<file path="config.mk">
export PLATFORM = asap7
export DESIGN_NAME = tm1638_frame_writer
export DESIGN_NICKNAME = d
export VERILOG_FILES = /design/src/rtl/tm1638_types.sv /design/src/rtl/tm1638_payload_mux.sv /design/src/rtl/tm1638_frame_writer.sv
export SDC_FILE = /design/constraint.sdc
export NUM_CORES = 1
export LEC_CHECK = 0
export BUFFER_PORTS_ARGS = -buffer_cell BUFx4_ASAP7_75t_R
export CORE_MARGIN = 1
export CORE_UTILIZATION = 30
export CORNER = BC
export DETAILED_ROUTE_END_ITERATION = 8
export GPL_ROUTABILITY_DRIVEN = 0
export GPL_TIMING_DRIVEN = 0
export PLACE_DENSITY = 0.61
export RECOVER_POWER = 100
export REMOVE_ABC_BUFFERS = 1
export SYNTH_ARGS = -nofsm -noshare
export SYNTH_HDL_FRONTEND = slang
export SYNTH_HIERARCHICAL = 1
export SYNTH_MINIMUM_KEEP_SIZE = 0
export SYNTH_SLANG_ARGS = --single-unit
</file>
<file path="constraint.sdc">
# times in ps, capacitances in fF
create_clock -name i_Clk -period 200 [get_ports i_Clk]
set_input_delay 10 -clock i_Clk [delete_from_list [all_inputs] [get_ports i_Clk]]
set_output_delay 10 -clock i_Clk [all_outputs]
set_load 10 [all_outputs]
</file>
<file path="src/rtl/tm1638_types.sv">
// Shared command bytes, writer state encoding and control-byte helper for the
// TM1638 frame writer.
package tm1638_types;

  localparam logic [7:0] CMD_DATA_AUTO  = 8'h40;
  localparam logic [7:0] CMD_DATA_FIXED = 8'h44;
  localparam logic [7:0] CMD_ADDR       = 8'hC0;
  localparam logic [7:0] CMD_CTRL       = 8'h80;

  typedef enum logic [2:0] {
    ST_IDLE,
    ST_DATA_CMD,
    ST_ADDR_CMD,
    ST_PAYLOAD,
    ST_CTRL_CMD
  } writer_state_e;

  function automatic logic [7:0] make_ctrl(input logic on, input logic [2:0] brightness);
    return CMD_CTRL | {4'b0000, on, brightness};
  endfunction

endpackage

</file>
<file path="src/rtl/tm1638_payload_mux.sv">
// Selects the display-RAM byte at a given address from the latched snapshot:
// even addresses carry a grid's segments, odd addresses its LED in bit 0.
module tm1638_payload_mux #(
  parameter int NUM_GRIDS = 8,
  parameter int SEG_W     = 8,
  parameter int ADDR_W    = 4
) (
  input  logic [NUM_GRIDS*SEG_W-1:0] i_Segments,
  input  logic [NUM_GRIDS-1:0]       i_Leds,
  input  logic [ADDR_W-1:0]          i_Addr,
  output logic [7:0]                 o_Byte
);

  logic [ADDR_W-1:0] w_Grid;
  logic [SEG_W-1:0]  w_Seg;
  logic              w_Led;

  assign w_Grid = i_Addr >> 1;

  // NOTE: every combinational output gets a default first so no path can
  // leave it unassigned and infer a latch.
  always_comb begin
    w_Seg = '0;
    w_Led = 1'b0;
    for (int g = 0; g < NUM_GRIDS; g++) begin
      if (w_Grid == ADDR_W'(g)) begin
        w_Seg = i_Segments[g*SEG_W +: SEG_W];
        w_Led = i_Leds[g];
      end
    end
  end

  always_comb begin
    o_Byte = '0;
    if (i_Addr[0]) o_Byte[0] = w_Led;
    else           o_Byte[SEG_W-1:0] = w_Seg;
  end

endmodule

</file>
<file path="src/rtl/tm1638_frame_writer.sv">
// Serialises a snapshot of NUM_GRIDS grids plus LEDs into TM1638 command
// frames pushed byte-by-byte into the SPI transmit FIFO.
module tm1638_frame_writer
  import tm1638_types::*;
#(
  parameter int NUM_GRIDS = 8,
  parameter bit AUTO_INC  = 1'b1,
  parameter int SEG_W     = 8
) (
  input  logic                       i_Clk,
  input  logic                       i_Rst,
  input  logic [NUM_GRIDS*SEG_W-1:0] i_Segments,
  input  logic [NUM_GRIDS-1:0]       i_Leds,
  input  logic [2:0]                 i_Brightness,
  input  logic                       i_Display_On,
  input  logic                       i_Valid,
  input  logic                       i_SPI_FIFO_Full,
  output logic [7:0]                 o_Data,
  output logic                       o_Last,
  output logic                       o_Write,
  output logic                       o_Busy,
  output logic                       o_Done
);

  localparam int ADDR_W = ($clog2(2*NUM_GRIDS) > 1) ? $clog2(2*NUM_GRIDS) : 1;
  localparam logic [ADDR_W-1:0] LAST_ADDR = ADDR_W'(2*NUM_GRIDS-1);

  writer_state_e r_State, w_Next;

  logic [ADDR_W-1:0]          r_Addr;
  logic [NUM_GRIDS*SEG_W-1:0] r_Segments;
  logic [NUM_GRIDS-1:0]       r_Leds;
  logic [2:0]                 r_Brightness;
  logic                       r_On;
  logic                       r_Pending;
  logic                       r_Done;

  logic       w_Push;
  logic       w_Final;
  logic       w_Snap;
  logic [7:0] w_Payload;

  assign w_Push  = (r_State != ST_IDLE) && !i_SPI_FIFO_Full;
  assign w_Final = (r_Addr == LAST_ADDR);
  // A pending (or coincident) request restarts straight from the control push.
  assign w_Snap  = ((r_State == ST_IDLE) && i_Valid) ||
                   ((r_State == ST_CTRL_CMD) && w_Push && (r_Pending || i_Valid));

  tm1638_payload_mux #(
    .NUM_GRIDS (NUM_GRIDS),
    .SEG_W     (SEG_W),
    .ADDR_W    (ADDR_W)
  ) u_payload_mux (
    .i_Segments (r_Segments),
    .i_Leds     (r_Leds),
    .i_Addr     (r_Addr),
    .o_Byte     (w_Payload)
  );

  // NOTE: sequential state uses non-blocking assignments so every register
  // samples pre-edge values regardless of statement order.
  always_ff @(posedge i_Clk or posedge i_Rst) begin
    if (i_Rst) r_State <= ST_IDLE;
    else       r_State <= w_Next;
  end

  always_comb begin
    w_Next = r_State;
    case (r_State)
      ST_IDLE:     if (i_Valid) w_Next = ST_DATA_CMD;
      ST_DATA_CMD: if (w_Push) w_Next = ST_ADDR_CMD;
      ST_ADDR_CMD: if (w_Push) w_Next = ST_PAYLOAD;
      ST_PAYLOAD: begin
        if (w_Push) begin
          if (w_Final)        w_Next = ST_CTRL_CMD;
          else if (!AUTO_INC) w_Next = ST_ADDR_CMD;
        end
      end
      ST_CTRL_CMD: if (w_Push) w_Next = w_Snap ? ST_DATA_CMD : ST_IDLE;
      default:     w_Next = ST_IDLE;
    endcase
  end

  always_ff @(posedge i_Clk or posedge i_Rst) begin
    if (i_Rst) begin
      r_Addr       <= '0;
      r_Segments   <= '0;
      r_Leds       <= '0;
      r_Brightness <= '0;
      r_On         <= 1'b0;
      r_Pending    <= 1'b0;
      r_Done       <= 1'b0;
    end else begin
      r_Done <= (r_State == ST_CTRL_CMD) && w_Push;
      if (w_Snap) begin
        r_Segments   <= i_Segments;
        r_Leds       <= i_Leds;
        r_Brightness <= i_Brightness;
        r_On         <= i_Display_On;
        r_Pending    <= 1'b0;
      end else if (i_Valid && (r_State != ST_IDLE)) begin
        r_Pending <= 1'b1;
      end
      if ((r_State == ST_DATA_CMD) && w_Push)
        r_Addr <= '0;
      else if ((r_State == ST_PAYLOAD) && w_Push && !w_Final)
        r_Addr <= r_Addr + ADDR_W'(1);
    end
  end

  always_comb begin
    o_Data = '0;
    o_Last = 1'b0;
    case (r_State)
      ST_DATA_CMD: begin
        o_Data = AUTO_INC ? CMD_DATA_AUTO : CMD_DATA_FIXED;
        o_Last = 1'b1;
      end
      ST_ADDR_CMD: o_Data = CMD_ADDR | 8'(r_Addr);
      ST_PAYLOAD: begin
        o_Data = w_Payload;
        o_Last = AUTO_INC ? w_Final : 1'b1;
      end
      ST_CTRL_CMD: begin
        o_Data = make_ctrl(r_On, r_Brightness);
        o_Last = 1'b1;
      end
      default: ;
    endcase
  end

  assign o_Write = w_Push;
  assign o_Busy  = (r_State != ST_IDLE) || r_Pending;
  assign o_Done  = r_Done;

endmodule

</file>
# ---- Yosys cells after proc, flatten, opt, wreduce, memory -nomap -nowiden
# Index checks and enable logic that the tools add are counted.
# W data, S select, Z words.
dict set report word_totals {
  reg_bits 85
  input_bits 80
}
dict set report op_classes {
  n_addsub 1
  n_eq_ne 18
  muxes 32
  reduce_logical 20
}
# operator n
set op_table {}
lappend op_table {{$mux W8} 8}
lappend op_table {{$pmux W8 S4} 1}
lappend op_table {{$mux W3} 6}
lappend op_table {{$eq A3 B3 Y1 const B} 5}
lappend op_table {{$pmux W3 S5} 1}
lappend op_table {{$eq A3 B2 Y1 const B} 4}
lappend op_table {{$mux W1} 12}
lappend op_table {{$ne A2 B2 Y1 const B} 6}
lappend op_table {{$logic_and A1 B1 Y1} 8}
lappend op_table {{$mux W4} 2}
lappend op_table {{$mux W7} 1}
lappend op_table {{$eq A3 B1 Y1 const B} 2}
lappend op_table {{$reduce_and A6 Y1} 1}
lappend op_table {{$add A4 B1 Y4 const B} 1}
lappend op_table {{$eq A4 B4 Y1 const B} 1}
lappend op_table {{$logic_not A4 Y1} 1}
lappend op_table {{$reduce_bool A2 Y1} 2}
lappend op_table {{$logic_not A3 Y1} 1}
lappend op_table {{$logic_or A1 B1 Y1} 3}
lappend op_table {{$reduce_bool A3 Y1} 1}
lappend op_table {{$logic_not A1 Y1} 2}
lappend op_table {{$pmux W1 S2} 1}
lappend op_table {{$reduce_or A2 Y1} 1}

# ---- Depth between registers and ports, before layout
# Gate-level depths: netlist (run 1).
dict set report depth {
  depth_word 11
  ltp_mapped 10
  ltp_nobuf 9
}

# ---- By module
# The synthesis (run 1) kept the hierarchy.
# mod n_inst cells_per_inst area_per_inst_um2 seq_area_each_um2
set modules_own_cells {}
lappend modules_own_cells {tm1638_frame_writer 1 402 57.372 32.222}
lappend modules_own_cells {tm1638_payload_mux 1 96 9.900 0.000}

# ---- Worst setup path before layout (run 1)
# OpenSTA, ideal clock, no wires.
dict set report synth_timing {
  kind {register to output}
  startpoint {register r_Addr[1]}
  endpoint {output port o_Data[2]}
  arrival_ps 233.0
  setup_slack_ps -43.0
  path_stages_with_launch 10
  path_buffers 0
  cell_sequence {DFFASRHQNx1 > INVx1 > INVx2 > AND2x2 > AO22x1 > AO222x2 > OA21x2 > NAND2x1 > OA21x2 > OAI22x1}
}
dict set report synth_between {
  elab_chain_len 11
  elab_cells_between_ends 18
  classes_between {eq/ne (7); mux (10); reduce/logical (1)}
}
# item line
set synth_lines {}
lappend synth_lines {{start: declaration} tm1638_frame_writer.sv:30} ;# logic [ADDR_W-1:0] r_Addr;
lappend synth_lines {{start signal: assignment} tm1638_frame_writer.sv:107} ;# r_Addr <= r_Addr + ADDR_W'(1);
lappend synth_lines {{$logic_not A4 Y1} tm1638_payload_mux.sv:26} ;# if (w_Grid == ADDR_W'(g)) begin
lappend synth_lines {{$mux W8 (7 in a row)} tm1638_payload_mux.sv:26}
lappend synth_lines {{$mux W8 (*)} tm1638_payload_mux.sv:26}
lappend synth_lines {{$mux W7 (*)} tm1638_payload_mux.sv:35} ;# if (i_Addr[0]) o_Byte[0] = w_Led;
lappend synth_lines {{net w_Payload[2]} tm1638_frame_writer.sv:41} ;# logic [7:0] w_Payload;
lappend synth_lines {{$pmux W8 S4 (*)} tm1638_frame_writer.sv:114} ;# case (r_State)
lappend synth_lines {{end: declaration} tm1638_frame_writer.sv:18} ;# output logic [7:0] o_Data,
# Mark *: on every way through the listed nets, which the timed path passes. The rest lies on a longest branch.

# ---- Worst setup path after layout (run 1)
# Same ends and word-level chain as after synthesis.

==> reports/qor.tcl, run 1 <==
set qor(post_route_setup_tns_ps) -1275
set qor(layout.filler_cells) 1063
set qor(grtUsageTotal) 0.0738
set qor(route.vias.total) 5996
set qor(die_w_um) 17.0
set qor(ys_warn_count) 33
set qor(m4_wirelength_um) 107
set qor(design.portCount) 92
set qor(numCtsBuffers) 9
set qor(endpoint_kind) {primary output}
set qor(grt_first_pass_wirelength_um) 2720
set qor(worstPathArrival_ps) 282
set qor(drt_pre_antenna_iters) 4
set qor(post-dp-hpwl_um) 1100
set qor(clock-sinks) 85
set qor(dominantRegCellSynth) {DFFASRHQNx1}
set qor(vias_per_cell) 5.73
set qor(seq_area_frac_synth) 0.479
set qor(cap_viol_max_count) 0
set qor(synth-compound-area-share) 0.235
set qor(detail-route-antenna-nets) 0
set qor(report.final.slew_viol_count) 0
set qor(antenna_cells) 0
set qor(p_per_area_nw_per_um2) 39300
set qor(synth_seq_cells) 85
set qor(area_leader_netlist) {DFFASRHQNx1}
set qor(drive_gt1_frac) 0.495
set qor(failing_checks) {setup timing}
set qor(finish.instance_area_um2) 109
set qor(tightestPinTransition_ps) 144
set qor(critPathRequiredTime_ps) 190
set qor(wire_per_inst_um) 1.68
set qor(worst_skew_pair.late_latency_ps) 49
set qor(synth_comb_area_leader) {compound AO/OA/AOI/OAI gates}
set qor(post_synth_fa_ha_maj_area_fraction) 0
set qor(final-instance-count-excl-fill) 1047
set qor(cts_root_buffer) {BUFx4}
set qor(postSynthCellCount) 498
set qor(die_area_um2) 288
set qor(wl_m2_um) 680
set qor(setup_viol) 57
set qor(place_inst) 770
set qor(port_buffers) 91
set qor(hold_path_class) {input port to register}
set qor(post_synth_xor_area_fraction) 0.00477
set qor(gr-total-overflow) 0
set qor(layout_worst_path_cycle_share) 1.46
set qor(core_region_area_um2) 221
set qor(cellLeakagePower_nw) 60.0
set qor(rsz0062_at_grt) {yes}
set qor(wl_um) 1760
set qor(drt_iter0_drc) 166
set qor(clock.fmax_mhz) 3420
set qor(yosysMostFrequentCell) {AO21x1}
set qor(period_needed_ps) 292
set qor(cell_types_occupying_the_most_area_after_synthesis) {DFFASRHQNx1 48%, AO21x1 13%, NOR2x1 11%}
set qor(synthesized_area_um2) 67.3
set qor(syn_to_final_growth_pct) 61.8
set qor(std_cell_rows) 55
set qor(synthArstFlopShare) 1.00
set qor(vias_in_the_first_global_route) 5899
set qor(synth.distinct_cells) 35
set qor(final_critical_path_setup_slack_ps) -92.0
set qor(netlist_top_cells_count) {98 x AO21x1, 85 x DFFASRHQNx1, 85 x INVx1, 82 x NOR2x1, 26 x AND2x2}
set qor(timing_hold_violations_final) 0
set qor(clk_transition_reported_paths_ps) 21
set qor(dpl-instance-area_um2) 83.6
set qor(kind_of_start_point_of_the_critical_path) {register}
set qor(grt_max_degree) 39
set qor(post_synth.cell_area_avg_um2) 0.135
set qor(maximum_clock_path_buffer_count) 2
set qor(yosysTopAreaCellShare) 0.479
set qor(initial_core_util) 0.304
set qor(max_slew_margin) 0.550
set qor(htree_num_levels) 3
set qor(timing.clock.skew_ps) 3.87
set qor(worst-setup-path-type) {register to primary output}
set qor(vdd_drop_max_uv) 14600
set qor(m3WireLength_um) 916
set qor(layout_nets) 1012
set qor(floorplan.die.height_um) 17.0
set qor(area_share_of_and_or_nand_nor_cells_after_synthesis) 0.187
set qor(crit_path_max_fanout) 18
set qor(status) {complete, but fails checks}
set qor(drt_drc_violations_left) 0
set qor(cts_tree) {done}
-- sequential cells by signal, indices dropped and copies added, names as in the netlist --
signal and cells:
o_Done 1, r_Addr 4, r_Brightness 3, r_Leds 8
r_On 1, r_Pending 1, r_Segments 64, r_State 3
-- placed cells by master (no fill, tap or decap), types with 3 or more instances in the layout --
cell type and instances:
AND2x2 22, AND2x4 5, AND3x1 10, AO21x1 98
AO221x1 5, AO222x2 3, AO22x1 9, AO32x1 9
BUFx12f 13, BUFx2 224, BUFx3 22, BUFx4 88
BUFx4f 4, BUFx6f 22, BUFx8 4, DFFASRHQNx1 85
INVx1 80, INVx2 3, INVx3 6, NAND2x1 10
NOR2x1 65, NOR2x2 17, OA211x2 5, OA21x2 13
OAI22x1 4, OR4x1 3, TIEHIx1 85
-- cell families after synthesis --
kind of cell,after synthesis
xor+xnor,2
compound gates,154
buf+inv,115
simple gates,141
other cells,1
flops,85
-- layer usage --
metal	global-route usage	share of wire
M2	0.159	0.39
M3	0.159	0.52
M4	0.0208	0.061
M5	0.0201	0.032
M6	0	0
M7	0	0
-- worst max-delay path: stages, from the launching register on --
cell	delay, ps
DFFASRHQNx1	53
INVx4	15
INVx6	14
AND2x4	20
AO22x1	20
AO222x2	31
OA21x2	19
NAND2x1	7
OA21x2	19
OAI22x1	10
BUFx6f	20
-- where the power goes --
group          internal [mW]  switching [mW]  leakage, nW
Combinational           1.34            1.14         48.6
Clock                  0.236           0.223         1.62
Sequential              1.08           0.264         9.72
Total                   2.65            1.62         60.0
-- final cells by class --
class | count | area [µm²] | share of cell area
timing repair buffer | 364 | 33.4 | 0.307
sequential | 85 | 32.2 | 0.296
multi-input combinational | 297 | 30.0 | 0.276
inverter | 88 | 4.11 | 0.0378
tie | 85 | 3.72 | 0.0342
tap | 110 | 3.21 | 0.0295
clock buffer | 14 | 1.85 | 0.0170
timing repair inverter | 2 | 0.160 | 0.00147
clock inverter | 2 | 0.146 | 0.00134
-- stage by stage --
step	worst slack, ps	hold WS (ps)	power, mW	util
6_report	-92.0	1.94	4.28	0.492
5_1_grt	-102	0.0790	4.43	0.492
4_1_cts	-93.8	-14.9	4.21	0.473
3_5_place_dp	-166	25.6	3.29	0.378
3_3_place_gp	-663	30.3	3.26	0.366
2_1_floorplan	-547	12.9	3.03	-
-- timing repair --
| action | CTS | global route |
|---|---|---|
| endpoints found under the setup margin | 87 | 70 |
| hold buffers | 166 | 51 |
| gates resized for setup | 84 | 16 |
| hold endpoints to repair | 95 | 52 |
| pin swaps | 14 | 6 |
| gates cloned | 7 | 1 |
| setup buffers | 35 | 5 |
-- final timing paths --
kind                                             from                           to  slack [ps]  cells past startpoint
setup reg to reg               r_State[0]$_DFFE_PP0P_   r_Segments[25]$_DFFE_PP0P_         -22                      9
hold reg to reg            r_Segments[57]$_DFFE_PP0P_   r_Segments[57]$_DFFE_PP0P_          52                      2
setup / recovery                r_Addr[1]$_DFFE_PP0P_                    o_Data[2]         -92                     10
max in group asynchronous                       i_Rst  r_Brightness[0]$_DFFE_PP0P_          70                      6
hold / removal                           i_Display_On             r_On$_DFFE_PP0P_           2                      4
min in group asynchronous                       i_Rst    r_Segments[1]$_DFFE_PP0P_          11                      5
(Power assumes the default switching activity.)
==> run 2: changes to the inputs <==
--- a/config.mk
+++ b/config.mk
@@ -5,6 +5,7 @@
 export SDC_FILE = /design/constraint.sdc
 export NUM_CORES = 1
 export LEC_CHECK = 0
+export ABC_AREA = 1
 export BUFFER_PORTS_ARGS = -buffer_cell BUFx4_ASAP7_75t_R
 export CORE_MARGIN = 1
 export CORE_UTILIZATION = 30
@@ -12,7 +13,7 @@
 export DETAILED_ROUTE_END_ITERATION = 8
 export GPL_ROUTABILITY_DRIVEN = 0
 export GPL_TIMING_DRIVEN = 0
-export PLACE_DENSITY = 0.61
+export PLACE_DENSITY = 0.58
 export RECOVER_POWER = 100
 export REMOVE_ABC_BUFFERS = 1
 export SYNTH_ARGS = -nofsm -noshare
==> run 2 against run 1 <==
Worst setup slack improved by 23 ps. Highest routed layer unchanged. First-iteration DRC count decreased by 64%. Combinational power increased by 35%. The run still ends with setup timing unresolved. Largest cell class is now multi-input combinational cells. Sequential share of layout area decreased by 3.6 points.
==> reports/qor.tcl, run 2 <==
set qor(status) {complete, but fails checks}
set qor(failing_checks) {setup timing}
set qor(grt_max_degree) 36
set qor(kind_of_start_point_of_the_critical_path) {register}
set qor(worst-setup-path-type) {register to primary output}
set qor(wl_m2_um) 769
set qor(numCtsBuffers) 9
set qor(die_area_um2) 337
set qor(critPathRequiredTime_ps) 190
set qor(area_leader_netlist) {DFFASRHQNx1}
set qor(drt_iter0_drc) 59
set qor(max_slew_margin) 0.423
set qor(port_buffers) 91
set qor(wire_per_inst_um) 1.54
set qor(maximum_clock_path_buffer_count) 2
set qor(antenna_cells) 0
set qor(most-common-layout-cells) {230 x BUFx2, 188 x INVx1, 92 x OAI21x1}
set qor(yosysTopAreaCellShare) 0.402
set qor(wl_um) 1870
set qor(post-dp-hpwl_um) 1200
set qor(synth.distinct_cells) 34
set qor(slowest_delay_ps) 50
set qor(setup_viol) 45
set qor(cts_tree) {done}
set qor(layout_nets) 1171
set qor(cap_viol_max_count) 0
set qor(timing.critical_path.cells) {INVx3 -> NOR2x2 -> BUFx6f -> BUFx3 -> NAND3x1 -> NAND3x1 -> NOR2x1 -> AOI21x1 -> AO221x1 -> BUFx6f}
set qor(cts_root_buffer) {BUFx4}
set qor(initial_core_util) 0.303
set qor(layout.filler_cells) 1379
set qor(core_region_area_um2) 264
set qor(critical-path-slowest-cell) {DFFASRHQNx1}
set qor(dominantRegCellSynth) {DFFASRHQNx1}
set qor(period_needed_ps) 269
set qor(largest_reg_flops) 64
set qor(worstPathArrival_ps) 259
set qor(postSynthCellCount) 635
set qor(m3WireLength_um) 935
set qor(report.final.slew_viol_count) 0
set qor(preCtsSetupSlack_ps) -115
set qor(finish.instance_area_um2) 124
set qor(dpl-instance-area_um2) 96.7
set qor(clk_transition_reported_paths_ps) 19
set qor(worst_hold_path.endpoint) {r_Leds[1]$_DFFE_PP0P_}
set qor(clock-sinks) 85
set qor(vias_per_cell) 5.42
set qor(m4_wirelength_um) 100
set qor(synth_seq_cells) 85
set qor(min-delay-start) {i_Leds[1]}
set qor(post_synth.cell_area_avg_um2) 0.126
set qor(largestRegisters) {r_Segments: 64 flops, r_Leds: 8 flops, r_Addr: 4 flops}
set qor(htree_num_levels) 3
set qor(hold_path_class) {input port to register}
set qor(reg2regPathDepth) 9
set qor(critPathTopFamily) {buffers and inverters}
set qor(gr-total-overflow) 0
set qor(die_w_um) 18.3
set qor(drt_drc_violations_left) 0
set qor(rr_startpoint) {r_State[2]$_DFFE_PP0P_}
set qor(timing.rr.end) {r_Segments[6]$_DFFE_PP0P_}
set qor(syn_to_final_growth_pct) 54.5
set qor(vdd_drop_max_uv) 18700
set qor(floorplan.die.height_um) 18.3
set qor(cellLeakagePower_nw) 69.5
set qor(top_register) {r_Segments}
set qor(detail-route-antenna-nets) 0
set qor(grtUsageTotal) 0.0663
set qor(layout_worst_path_cycle_share) 1.34
set qor(rsz0062_at_grt) {yes}
set qor(worstHoldPathCells) 5
set qor(post_route_setup_tns_ps) -944
set qor(final-instance-count-excl-fill) 1213
set qor(std_cell_rows) 60
set qor(tightestPinTransition_ps) 185
set qor(timing_hold_violations_final) 0
set qor(design.portCount) 92
set qor(drt_pre_antenna_iters) 3
set qor(cell_types_occupying_the_most_area_after_synthesis) {DFFASRHQNx1 40%, OAI21x1 13%, NAND2x1 11%}
set qor(grt_first_pass_wirelength_um) 2900
set qor(worst_skew_pair.late_latency_ps) 48
set qor(endpoint_kind) {primary output}
set qor(final_critical_path_setup_slack_ps) -69.0
set qor(synthArstFlopShare) 1.00
set qor(regToRegSetupSlack_ps) -22
set qor(p_per_area_nw_per_um2) 39800
set qor(ys_warn_count) 33
set qor(yosysMostFrequentCell) {INVx1}
set qor(clock.fmax_mhz) 3720
set qor(netlist_top_cells_count) {195 x INVx1, 104 x NAND2x1, 92 x OAI21x1, 85 x DFFASRHQNx1, 19 x NOR2x1}
set qor(timing.clock.skew_ps) 3.22
set qor(seq_area_frac_synth) 0.402
set qor(route.vias.total) 6569
set qor(critical_path.n_buffers_inverters) 4
set qor(layout_commonest_cell) {BUFx2}
set qor(drive_gt1_frac) 0.419
set qor(crit_path_max_fanout) 7
set qor(synthesized_area_um2) 80.2
set qor(vias_in_the_first_global_route) 6237
set qor(place_inst) 916
==> run 2: changes by cell type after synthesis, moves of 15 or more <==
| cell | delta |
|---|---|
| NOR2x1 | -63 |
| INVx1 | +110 |
| AOI21x1 | +15 |
| AO21x1 | -97 |
| AND2x2 | -21 |
| NAND3x1 | +15 |
| OAI21x1 | +91 |
| NAND2x1 | +94 |
==> run 2: worst max-delay path by stage <==
stage | endpoint | cells past startpoint | from
2_1_floorplan | r_Brightness[0]$_DFFE_PP0P_ | 5 | r_State[2]$_DFFE_PP0P_
3_3_place_gp | r_Segments[37]$_DFFE_PP0P_ | 5 | r_State[2]$_DFFE_PP0P_
3_5_place_dp | o_Data[2] | 10 | r_Addr[3]$_DFFE_PP0P_
4_1_cts | o_Data[7] | 9 | r_Addr[2]$_DFFE_PP0P_
5_1_grt | o_Data[7] | 9 | r_Addr[2]$_DFFE_PP0P_
6_report | o_Data[7] | 10 | r_Addr[2]$_DFFE_PP0P_
==> run 2: layout make-up <==
class | instances | area, µm² | area share
clock inverter | 1 | 0.0729 | 0.000589
multi-input combinational | 325 | 37.7 | 0.304
timing repair buffer | 386 | 35.9 | 0.290
inverter | 199 | 9.24 | 0.0746
sequential | 85 | 32.2 | 0.260
tap | 120 | 3.50 | 0.0282
clock buffer | 12 | 1.50 | 0.0121
tie | 85 | 3.72 | 0.0300
==> run 2: timing repair <==
action | in CTS | in global routing
setup buffers | 43 | 17
pin swaps | 20 | 19
cloned | 4 | 5
hold buffers | 196 | 25
gates resized for setup | 71 | 35
hold endpoints to repair | 104 | 40
setup endpoints to repair | 93 | 69
==> run 2: power breakdown <==
group          internal (mW)  switching, mW
Sequential              1.06          0.107
Clock                  0.189          0.215
Combinational           1.42           1.94
Total                   2.67           2.26
==> run 2: worst reg2reg max path, stage by stage (launching register included) <==
cell and delay, ps:
DFFASRHQNx1 44, BUFx2 20, INVx4 9, AND4x2 27, OAI21x1 9, BUFx2 19, BUFx2 26, BUFx12f 21
BUFx12f 21, OAI21x1 14
==> run 2: through the flow <==
step / hold WS (ps) / total power [mW] / util
final: 1.11 / 4.93 / 0.469
after global routing: -0.284 / 5.12 / 0.469
after CTS: -23.2 / 4.77 / 0.453
after detailed placement: 28.7 / 3.81 / 0.366
after global placement: 28.7 / 3.73 / 0.354
after floorplan: 10.7 / 3.38 / -
==> run 2: per-layer routing <==
metal	global-route usage	part of all wire	up-vias
M7	0	0	-
M6	0	0	0
M5	0.0201	0.032	0
M4	0.0165	0.054	53
M3	0.135	0.50	230
M2	0.152	0.41	3574
M1	-	-	2712
==> run 2: kinds of logic after synthesis <==
logic type,after synthesis,synth area share
compound gates,133,0.205
other cells,1,0.000546
flops,85,0.402
xor+xnor,2,0.00400
buf+inv,225,0.150
simple gates,189,0.239
